==> src/rtl/ws2812_frame_scheduler.sv <==
// Double-buffered WS2812 frame store: the host fills the back bank, frames launch
// on bank swap or periodic refresh, and pixels are served on serializer READ_CK pulses.
module ws2812_frame_scheduler #(
    parameter int unsigned LED_NUM     = 16,
    parameter int unsigned ADDR_BIT    = $clog2(LED_NUM) + 1,
    parameter int unsigned REFRESH_CYC = 1666666
) (
    input  logic                CLK,
    input  logic                RST_N,
    input  logic                H_WE,
    input  logic [ADDR_BIT-1:0] H_ADDR,
    input  logic [23:0]         H_WDATA,
    input  logic [ADDR_BIT-1:0] H_LEN,
    input  logic                H_EN,
    input  logic                H_SWAP,
    output logic                H_SWAP_ACK,
    output logic                SWAP_PEND,
    input  logic                S_READY,
    input  logic                S_READ_CK,
    input  logic [ADDR_BIT-1:0] S_WNT,
    output logic [23:0]         S_RGB,
    output logic [ADDR_BIT-1:0] S_W_END,
    output logic                S_GO,
    output logic                BUSY,
    output logic [15:0]         FRAME_CNT
);
    localparam int unsigned IDX_W = (LED_NUM > 1) ? $clog2(LED_NUM) : 1;
    localparam int unsigned TMR_W = 32;
    localparam logic [ADDR_BIT-1:0] LED_MAX  = ADDR_BIT'(LED_NUM);
    localparam logic [TMR_W-1:0]    TMR_LAST = TMR_W'(REFRESH_CYC - 1);

    typedef enum logic [1:0] {IDLE, LAUNCH, WAIT_START, WAIT_DONE} state_t;

    state_t              state_q;
    state_t              state_d;
    logic [23:0]         bank [2][LED_NUM];
    logic                disp_bank;
    logic [TMR_W-1:0]    timer;
    logic                refresh_pend;
    logic                ck_prev;
    logic                phase;
    logic [ADDR_BIT-1:0] addr;

    logic do_swap;
    logic do_refresh;
    logic do_launch;
    logic do_start;
    logic do_done;
    logic ck_rise;
    logic tmr_wrap;

    assign ck_rise  = S_READ_CK & ~ck_prev;
    assign tmr_wrap = (timer == TMR_LAST);

    always_ff @(posedge CLK or negedge RST_N) begin
        if (!RST_N) state_q <= IDLE;
        else        state_q <= state_d;
    end

    // Launches wait for an idle serializer, which also covers its post-reset frame.
    always_comb begin
        state_d = state_q;
        case (state_q)
            IDLE:       if (S_READY && (SWAP_PEND || refresh_pend)) state_d = LAUNCH;
            LAUNCH:     state_d = WAIT_START;
            WAIT_START: if (!S_READY) state_d = WAIT_DONE;
            WAIT_DONE:  if (S_READY) state_d = IDLE;
            default:    state_d = IDLE;
        endcase
    end

    always_comb begin
        do_swap    = 1'b0;
        do_refresh = 1'b0;
        do_launch  = 1'b0;
        do_start   = 1'b0;
        do_done    = 1'b0;
        case (state_q)
            IDLE: begin
                if (S_READY && SWAP_PEND)         do_swap    = 1'b1;
                else if (S_READY && refresh_pend) do_refresh = 1'b1;
            end
            LAUNCH:     do_launch = 1'b1;
            WAIT_START: do_start  = ~S_READY;
            WAIT_DONE:  do_done   = S_READY;
            default:    ;
        endcase
    end

    // Host writes always target the back bank; a write on the swap edge lands before it.
    always_ff @(posedge CLK or negedge RST_N) begin
        if (!RST_N) begin
            bank <= '{default: '0};
        end else if (H_WE && (H_ADDR < LED_MAX)) begin
            bank[~disp_bank][H_ADDR[IDX_W-1:0]] <= H_WDATA;
        end
    end

    always_ff @(posedge CLK or negedge RST_N) begin
        if (!RST_N) begin
            H_SWAP_ACK   <= 1'b0;
            SWAP_PEND    <= 1'b0;
            disp_bank    <= 1'b0;
            timer        <= '0;
            refresh_pend <= 1'b0;
            S_W_END      <= '0;
            S_GO         <= 1'b0;
            BUSY         <= 1'b0;
            FRAME_CNT    <= '0;
        end else begin
            H_SWAP_ACK <= do_swap;
            if (do_swap) begin
                disp_bank <= ~disp_bank;
                SWAP_PEND <= 1'b0;
            end else if (H_SWAP) begin
                SWAP_PEND <= 1'b1;
            end

            if (!H_EN) begin
                timer        <= '0;
                refresh_pend <= 1'b0;
            end else if (tmr_wrap) begin
                timer        <= '0;
                refresh_pend <= 1'b1;
            end else begin
                timer <= timer + TMR_W'(1);
                if (do_swap || do_refresh) refresh_pend <= 1'b0;
            end

            if (do_launch) begin
                S_W_END <= (H_LEN > LED_MAX) ? LED_MAX : H_LEN;
                BUSY    <= 1'b1;
                S_GO    <= 1'b1;
            end
            if (do_start) S_GO <= 1'b0;
            if (do_done) begin
                BUSY      <= 1'b0;
                FRAME_CNT <= FRAME_CNT + 16'd1;
            end
        end
    end

    // Two READ_CK rising edges per pixel: first latches the index, second fetches data.
    always_ff @(posedge CLK or negedge RST_N) begin
        if (!RST_N) begin
            ck_prev <= 1'b0;
            phase   <= 1'b0;
            addr    <= '0;
            S_RGB   <= '0;
        end else begin
            ck_prev <= S_READ_CK;
            if (do_launch) begin
                phase <= 1'b0;
            end else if (ck_rise) begin
                phase <= ~phase;
                if (!phase) addr <= S_WNT;
                else        S_RGB <= (addr < LED_MAX) ? bank[disp_bank][addr[IDX_W-1:0]] : 24'h0;
            end
        end
    end
endmodule

==> config.mk <==
export PLATFORM = asap7
export DESIGN_NAME = ws2812_frame_scheduler
export DESIGN_NICKNAME = d
export VERILOG_FILES = /design/src/rtl/ws2812_frame_scheduler.sv
export SDC_FILE = /design/constraint.sdc
export NUM_CORES = 1
export LEC_CHECK = 0
export BUFFER_PORTS_ARGS = -buffer_cell BUFx2_ASAP7_75t_R
export CAP_MARGIN = 10
export CORE_MARGIN = 2
export CORE_UTILIZATION = 45
export CORNER = BC
export CTS_BUF_LIST = BUFx16f_ASAP7_75t_R
export CTS_CLUSTER_DIAMETER = 8
export DETAILED_ROUTE_END_ITERATION = 8
export GPL_ROUTABILITY_DRIVEN = 0
export PLACE_DENSITY_LB_ADDON = 0.15
export SLEW_MARGIN = 40
export SYNTH_ARGS = -nofsm -noshare
export SYNTH_HDL_FRONTEND = slang
export SYNTH_SLANG_ARGS = --single-unit
export TNS_END_PERCENT = 10
==> constraint.sdc <==
# times in ps, capacitances in fF
create_clock -name CLK -period 788 [get_ports CLK]
set_clock_uncertainty 20 [all_clocks]
set_input_delay 39.4 -clock CLK [delete_from_list [all_inputs] [get_ports CLK]]
set_output_delay 39.4 -clock CLK [all_outputs]
set_load 2 [all_outputs]
==> results of run 1 <==
-- synth_stat cells --
library cell    n  area, sq um
DFFASRHQNx1   860        326.0
AO21x1        804        70.33
NOR2x1        799        69.90
NAND2x1       557        48.73
BUFx2         379        27.63
INVx1         314        13.73
OA211x2       242        28.23
OR4x1         102        10.41
AO33x2         71        10.35
AND3x1         38        3.324
AND2x2         30        2.624
OA21x2         28        2.858
OR3x1          26        2.274
AO32x1         25        2.916
OR2x2          13        1.137
XNOR2x2        13        2.085
OR5x1          11        1.283
OAI21x1         9        1.050
AND4x1          6       0.6124
AND5x1          3       0.3499
AOI21x1         3       0.3499
OR4x2           2       0.2333
XNOR2x1         2       0.3499
XOR2x2          2       0.3208
AOI211x1        1       0.1750
AOI22x1         1       0.1458
OR2x4           1       0.1166
OR3x4           1       0.1312
TIEHIx1         1      0.04374
-- per-stage QoR --
| stage | area [sq um] | total power [uW] |
|---|---|---|
| global route | 709.6 | 7993 |
| finish | 709.6 | 7768 |
| floorplan | 665.3 | 5792 |
| global placement | 660.0 | 6199 |
| CTS | 703.7 | 7745 |
| detailed placement | 666.9 | 6219 |
-- cells by family after synthesis --
kind of cell	count (synthesis)	synth area share (%)
AOI/OAI and AO/OA	1184	18.55
DFF	860	51.94
xor gates and xnor gates	17	0.4390
buffers and inverters	693	6.590
other	1	0.006968
and+or+nand+nor	1589	22.48
-- final timing paths --
| kind | to | slack, ps | cells after the start |
|---|---|---|---|
| max in group asynchronous | bank[94] | 558 | 8 |
| min | bank[393] | 4 | 5 |
| max reg2reg | S_RGB[9] | 350 | 6 |
| min reg2reg | S_GO | 19 | 1 |
| min in group CLK | bank[290] | 7 | 3 |
| max | S_RGB[9] | 350 | 6 |
-- flip-flops by register name, indices dropped and copies added (netlist names) --
signal,cells
BUSY,1
FRAME_CNT,16
H_SWAP_ACK,1
SWAP_PEND,1
S_GO,1
S_RGB,24
S_W_END,5
addr,5
bank,768
ck_prev,1
disp_bank,1
phase,1
refresh_pend,1
state_q,2
timer,32
-- worst register-to-register path, stage delays in order, from the launching register on --
cell and delay (ps):
DFFASRHQNx1 81, AND2x2 62, BUFx3 41, AO33x2 152, OR4x1 29, AO21x1 21, AO32x1 23
-- area by class of cell --
class | instances | area (sq um)
clock buffer | 63 | 20.21
clock inverter | 53 | 8.588
fill | 7085 | 668.6
inverter | 314 | 13.78
multi-input combinational | 2790 | 260.8
sequential | 860 | 326.0
tap | 343 | 10.00
tie | 860 | 37.62
timing repair buffer | 299 | 32.63
-- report_power, final --
| group | internal, uW | switching, uW | leakage, uW |
|---|---|---|---|
| Combinational | 1570 | 1440 | 0.225 |
| Clock | 785 | 727 | 0.0250 |
| Sequential | 2660 | 588 | 0.106 |
-- timing repair --
item	CTS	global route
setup endpoints to repair	0	0
endpoints found under the hold margin	759	0
hold buffers	108	0
-- metal layers --
layer	global-route usage, %	share of wire [%]	vias to the layer above
M4	1.963	10	269
M3	22.40	49	2760
M5	1.974	2.7	3
M6	0	0.0063	2
M7	0	0	-
M2	26.30	38	25240
M1	-	-	15230
==> impl_metrics.csv, run 1 <==
group,metric,value,unit
critical_path,worstSetupPathType,"reg -> reg",
place,port_buffers,94,
routing,wire_per_inst,2.831,um
sta,clock.fmax,2283,MHz
routing,routed_wl,15800,um
layout,layout.nets,5232,
floorplan,floorplan.initialDensity,45.54,%
layout,mostFrequentLayoutCells,"DFFASRHQNx1 (860), TIEHIx1 (860), AO21x1 (804)",
floorplan,die_w,41.35,um
power,leakagePower,0.3557,uW
logic_synthesis,ys_types,29,
place,place_inst,5334,
critical_path,slowest_stage,"DFFASRHQNx1",
critical_path,worstSetupStartpointType,"register",
hold_path,min_path_type,"in -> async",
floorplan,ios,95,
logic_synthesis,synth_seq_cells,860,
layout,fin_cells,5582,
sta,slew_violations,0,
sta,holdWs,3.843,ps
global_route,grt_first_pass_wirelength,23130,um
sta,fin_ws,349.9,ps
sta,setup_viol,0,
layout,drive_gt1_share,15.82,%
sta,worst_slew_margin_rel,20.75,%
routing,dr_wl_m4,1632,um
critical_path,crit_fanout,59,
global_route,gr-total-overflow,0,
floorplan,row_count,137,
critical_path,critical-path-max-stage-delay,81,ps
floorplan,die_area,1710,sq um
routing,first_pass_iters,4,
routing,antenna_left,0,
place,place_ws,389.9,ps
routing,dr_wl_m3,7812,um
layout,area_delta_synth_final,13.05,%
sta,setup_tns,0,ps
clocking,tritoncts,"built",
layout,final_util,51.49,%
clocking,clkSinkCount,860,
critical_path,cp.required,831,ps
run,max-cap-violations,0,
critical_path,cp.arrival,481,ps
clocking,numCtsBuffers,61,
critical_path,reg2reg_from,"addr[1]",
sta,final_hold_viol_count,0,
sta,fin_crit_sh,55.60,%
clocking,clockBufferDepth,3,
place,hpwlAfterDp,9451,um
logic_synthesis,syn_area_per_cell,0.1445,sq um
logic_synthesis,yosys_warnings,1,
power,peakVddDrop,4.980,mV
global_route,grt_pass1_vias,37560,
logic_synthesis,synth_area,627.7,sq um
critical_path,crit_family,"compound AO/OA/AOI/OAI gates",
clocking,cts_setup_buffers,0,
floorplan,dieHeight,41.35,um
logic_synthesis,syn_inst,4344,
routing,remaining_drc_errors,0,
sta,finalCriticalPeriod,438.1,ps
global_route,grt_max_degree,125,
routing,dr.first_iter.drc_count,1311,
clocking,clk_pin_slew,13,ps
power,p_per_area,10950,nW/um^2
layout,n_antenna_cell,0,
status,status,"completed",
routing,m2_length,5927,um
sta,rsz0062_at_grt,"no",
floorplan,core,1378,sq um
global_route,grtUsageTotal,10.79,%
clocking,cts-htree-levels,2,
clocking,ctsRootBufferMaster,"BUFx16f",
routing,num_vias,43500,
sta,worst_pin_slew,253.6,ps
critical_path,cp-startpoint,"addr[1]",
logic_synthesis,yosysSeqAreaShare,51.94,%
critical_path,end_kind,"register",
critical_path,cp_num_buf_inv,1,
clocking,clk_latency,74,ps
critical_path,crit_chain,"AND2x2 > BUFx3 > AO33x2 > OR4x1 > AO21x1 > AO32x1",
routing,vias_per_cell,7.793,
No activity file was read; power rests on OpenSTA's default activity.
==> run 2, diff against run 1 <==
==> constraint.sdc (replaced) <==
# times in ps, capacitances in fF
create_clock -name CLK -period 380 [get_ports CLK]
set_clock_uncertainty 20 [all_clocks]
set_input_delay 19 -clock CLK [delete_from_list [all_inputs] [get_ports CLK]]
set_output_delay 19 -clock CLK [all_outputs]
set_load 2 [all_outputs]
==> impl_metrics.csv, run 2 (synthesis results as in run 1) <==
group,metric,value,unit
critical_path,worstSetupPathType,"reg -> reg",
layout,nFillCells,7188,
layout,mostFrequentLayoutCells,"DFFASRHQNx1 (860), TIEHIx1 (860), AO21x1 (804)",
critical_path,cp_num_buf_inv,2,
clocking,clkSinkCount,860,
clocking,ctsRootBufferMaster,"BUFx16f",
place,hpwlAfterDp,10100,um
layout,multi_input_area,260.7,sq um
sta,worst_slew_margin_rel,51.91,%
global_route,grt_first_pass_wirelength,23720,um
critical_path,path_depth,7,
power,intPower,10660,uW
power,peakVddDrop,8.143,mV
routing,dr.first_iter.drc_count,1192,
hold_path,min_path_type,"in -> reg",
floorplan,ios,95,
critical_path,worstSetupStartpointType,"register",
floorplan,core,1378,sq um
power,seq_power_share,41.0,%
clocking,clk_pin_slew,12,ps
layout,largest_register_ffs,768,
sta,setup_viol,0,
critical_path,crit_fanout,33,
power,clock_power_share,20.5,%
routing,first_pass_iters,6,
routing,remaining_drc_errors,0,
power,p_sw,5805,uW
clocking,cts-htree-levels,3,
global_route,gr-total-overflow,0,
clocking,clockBufferDepth,3,
critical_path,end_kind,"register",
global_route,grtUsageTotal,11.12,%
floorplan,die_area,1710,sq um
critical_path,reg2regPathDepth,7,
sta,final_hold_viol_count,0,
routing,antenna_left,0,
critical_path,cp.required,424,ps
clocking,numCtsBuffers,69,
clocking,clk_latency,76,ps
sta,rsz0062_at_grt,"no",
critical_path,crit_chain,"INVx1 > AND2x2 > BUFx6f > OA211x2 > OR4x1 > AO21x1 > AO32x1",
routing,wire_per_inst,2.818,um
global_route,grt_pass1_vias,37950,
place,port_buffers,94,
critical_path,crit_family,"compound AO/OA/AOI/OAI gates",
power,p_comb_share,38.5,%
clocking,tritoncts,"built",
routing,routed_wl,16220,um
sta,setup_tns,0,ps
power,swShare,35.27,%
sta,fin_ws,53.84,ps
hold_path,min_path_cells,8,
sta,fin_crit_sh,85.83,%
floorplan,die_w,41.35,um
sta,clock.fmax,3066,MHz
layout,seq_area,326.0,sq um
power,p_per_area,22870,nW/um^2
layout,reg_top3,"bank (768), timer (32), S_RGB (24)",
layout,top_register,"bank",
status,status,"completed",
critical_path,cp.arrival,370,ps
layout,area_delta_synth_final,14.67,%
routing,num_vias,44390,
layout,drive_gt1_share,18.47,%
layout,n_antenna_cell,0,
critical_path,slowest_stage,"DFFASRHQNx1",
sta,slew_violations,0,
critical_path,critical-path-max-stage-delay,64,ps
place,place_ws,74.58,ps
sta,worst_pin_slew,153.9,ps
floorplan,floorplan.initialDensity,45.54,%
sta,finalCriticalPeriod,326.2,ps
floorplan,dieHeight,41.35,um
power,leakagePower,0.3596,uW
routing,vias_per_cell,7.711,
floorplan,row_count,137,
layout,layout.nets,5404,
run,max-cap-violations,0,
global_route,grt_max_degree,95,
run 2: cell count changes in the layout (fill, tap and decap cells not counted), sizes merged:
cell	change
INV	+3
CKINVDC	-1
BUF	+173
run 2: tightest hold or removal path, stage by stage:
cell and delay, ps:
BUFx2 10, BUFx2 12, BUFx2 12, BUFx2 12, BUFx2 12, BUFx2 12
BUFx2 14, BUFx2 13
run 2: what timing repair did:
item                                    CTS  global route
setup buffers                             0             0
endpoints found under the hold margin  1669             0
hold buffers                            226             0
run 2: power by group through the flow:
stage	clock, uW	combinational (uW)	sequential [uW]
2_1_floorplan	0	5360	6650
6_report	3380	6330	6750
5_1_grt	3510	6610	6820
4_1_cts	3400	6280	6740
3_3_place_gp	0	6110	6800
3_5_place_dp	0	6140	6800
run 2: path summary, 6_finish.rpt:
kind | from | endpoint | slack, ps
max | addr[1] | S_RGB[23] | 54
min in group asynchronous | RST_N | FRAME_CNT[0] | 14
min | S_READ_CK | ck_prev | 10
min reg2reg | S_GO | S_GO | 20
max in group asynchronous | RST_N | bank[241] | 186
max reg2reg | addr[1] | S_RGB[23] | 54
run 2: stage by stage:
| stage | power (uW) | cell area [sq um] | utilization (%) | hold WS (ps) | std cells |
|---|---|---|---|---|---|
| 2_1_floorplan | 12010 | 665.3 | - | -17.90 | 5203 |
| 3_3_place_gp | 12910 | 670.9 | 48.68 | 2.629 | 5402 |
| 3_5_place_dp | 12940 | 670.9 | 48.68 | 2.825 | 5402 |
| 4_1_cts | 16420 | 719.1 | 52.18 | 0.5254 | 5755 |
| 5_1_grt | 16950 | 719.8 | 52.22 | 4.090 | 5757 |
| 6_report | 16460 | 719.8 | 52.22 | 9.959 | 5757 |
run 2: cell type report:
class                           instances  area share [%]
Clock inverter                         55           1.185
Sequential cell                       860           45.29
Tap cell                              343           1.390
Clock buffer                           72           3.209
Tie cell                              860           5.226
Inverter                              314           1.912
Multi-Input combinational cell       2790           36.23
Timing Repair Buffer                  463           5.558
run 2: per-layer routing:
layer,routed length (um),vias up,GRT usage (%)
M6,0,0,0
M5,374,0,1.777
M7,0,-,0
M2,5921,25750,26.73
M4,1780,276,2.675
M1,-,15580,-
M3,8148,2792,23.10
==> run 3, diff against run 2 <==
--- a/config.mk
+++ b/config.mk
@@ -14,7 +14,7 @@
 export CTS_CLUSTER_DIAMETER = 8
 export DETAILED_ROUTE_END_ITERATION = 8
 export GPL_ROUTABILITY_DRIVEN = 0
-export PLACE_DENSITY_LB_ADDON = 0.15
+export PLACE_DENSITY = 0.64
 export SLEW_MARGIN = 40
 export SYNTH_ARGS = -nofsm -noshare
 export SYNTH_HDL_FRONTEND = slang
==> impl_metrics.csv, run 3 (synthesis results as in run 1) <==
group,metric,value,unit
clocking,clkSinkCount,860,
routing,antenna_left,0,
critical_path,reg2regPathDepth,8,
clocking,ctsRootBufferMaster,"BUFx16f",
critical_path,end_kind,"register",
layout,mostFrequentLayoutCells,"DFFASRHQNx1 (860), TIEHIx1 (860), AO21x1 (804)",
routing,dr_wl_m4,1887,um
critical_path,crit_family,"simple AND/OR/NAND/NOR gates",
routing,num_vias,44630,
critical_path,cp.arrival,363,ps
hold_path,min_path_type,"in -> reg",
routing,first_pass_iters,4,
global_route,grt_max_degree,81,
status,status,"completed",
critical_path,worstSetupPathType,"reg -> reg",
global_route,m4_usage,2.401,%
power,leakagePower,0.3548,uW
critical_path,crit_chain,"BUFx6f > OR3x1 > OR3x1 > NOR2x1 > BUFx3 > NOR2x1 > AO21x1 > BUFx2",
sta,clock.fmax,3153,MHz
layout,nFillCells,7000,
place,port_buffers,94,
clocking,clockBufferDepth,3,
hold_path,hold_end,"bank[408]",
critical_path,cp.required,426,ps
sta,setup_viol,0,
clocking,clk_latency,78,ps
layout,area_delta_synth_final,14.09,%
sta,finalCriticalPeriod,317.2,ps
routing,dr_wl_m3,7842,um
power,p_per_area,22690,nW/um^2
critical_path,worstSetupStartpointType,"register",
floorplan,dieHeight,41.35,um
critical_path,crit_fanout,28,
sta,worst_slew_margin_rel,41.40,%
global_route,grt_pass1_vias,38040,
layout,drive_gt1_share,18.13,%
clocking,cts-htree-levels,2,
sta,rsz0062_at_grt,"no",
clocking,clk_pin_slew,16,ps
critical_path,slowest_stage,"NOR2x1",
sta,fin_crit_sh,83.47,%
place,hpwlAfterDp,9840,um
sta,setup_tns,0,ps
global_route,grt_first_pass_wirelength,23270,um
critical_path,path_depth,8,
global_route,gr-total-overflow,0,
hold_path,min_path_cells,4,
layout,top_register,"bank",
layout,reg_top3,"bank (768), timer (32), S_RGB (24)",
run,max-cap-violations,0,
critical_path,critical-path-max-stage-delay,58,ps
global_route,busiest_layer,"M2",
floorplan,floorplan.initialDensity,45.54,%
routing,wire_per_inst,2.749,um
power,p_total,16250,uW
routing,dr.first_iter.drc_count,1252,
floorplan,core,1378,sq um
layout,n_antenna_cell,0,
critical_path,timing.rr.end,"bank[430]",
routing,vias_per_cell,7.781,
routing,m2_length,5754,um
hold_path,hp-start,"H_WDATA[0]",
global_route,use_m3,22.22,%
sta,slew_violations,0,
floorplan,die_area,1710,sq um
floorplan,ios,95,
clocking,tritoncts,"built",
power,peakVddDrop,8.408,mV
routing,routed_wl,15770,um
sta,worst_pin_slew,187.5,ps
global_route,grtUsageTotal,10.74,%
layout,layout.nets,5387,
critical_path,reg2reg_from,"disp_bank",
sta,final_hold_viol_count,0,
clocking,numCtsBuffers,61,
floorplan,row_count,137,
layout,largest_register_ffs,768,
floorplan,die_w,41.35,um
routing,remaining_drc_errors,0,
global_route,grt_use_m2,26.42,%
critical_path,r2r_setup_slack,63,ps
critical_path,cp_num_buf_inv,3,
==> run 3: cell count changes in the layout (fill, tap and decap cells not counted), sizes merged <==
cell / change
BUF: -20
INV: -8
CKINVDC: +7
==> run 3: tightest hold or removal path: stages <==
cell    delay, ps
BUFx2          13
BUFx2          15
BUFx2          35
AO21x1         27
==> run 3: cell type report <==
type | instances | area [sq um] | share of cell area (%)
clock inverter | 54 | 10.67 | 1.490
tie | 860 | 37.62 | 5.252
inverter | 314 | 13.76 | 1.922
tap | 343 | 10.00 | 1.397
clock buffer | 61 | 19.57 | 2.732
multi-input combinational | 2790 | 260.4 | 36.36
sequential | 860 | 326.0 | 45.52
timing repair buffer | 454 | 38.14 | 5.326
==> run 3: timing repair <==
action                    in CTS  in global routing
hold buffers                 224                  0
setup buffers                  0                  0
hold endpoints to repair    1301                  0
==> run 3: worst max-delay path by stage <==
stage / start / to / slack (ps)
2_1_floorplan: timer[0] / timer[25] / 101
3_3_place_gp: disp_bank / bank[423] / 84
3_5_place_dp: FRAME_CNT[1] / FRAME_CNT[15] / 81
4_1_cts: disp_bank / bank[430] / 66
5_1_grt: disp_bank / bank[430] / 60
6_report: disp_bank / bank[430] / 63
==> run 3: metal layers <==
metal | vias to the layer above | share of wire (%)
M6 | 0 | 0.032
M1 | 15540 | -
M3 | 3063 | 50
M7 | - | 0
M5 | 4 | 1.8
M4 | 222 | 12
M2 | 25810 | 36
==> run 3: power breakdown <==
group / switching [uW] / internal (uW) / total [uW]
clock network: 1580 / 1610 / 3180
logic: 3040 / 3300 / 6330
registers: 1220 / 5510 / 6740
==> run 3: per-stage QoR <==
stage	setup WS (ps)	hold slack [ps]	utilization (%)	std cells	instance area [sq um]
floorplan	101.3	-17.90	-	5203	665.3
global placement	83.74	2.732	48.55	5396	669.2
detailed placement	81.41	2.987	48.55	5396	669.2
CTS	66.05	0.3497	51.94	5735	715.8
global route	59.51	5.396	51.96	5736	716.2
finish	62.82	6.492	51.96	5736	716.2
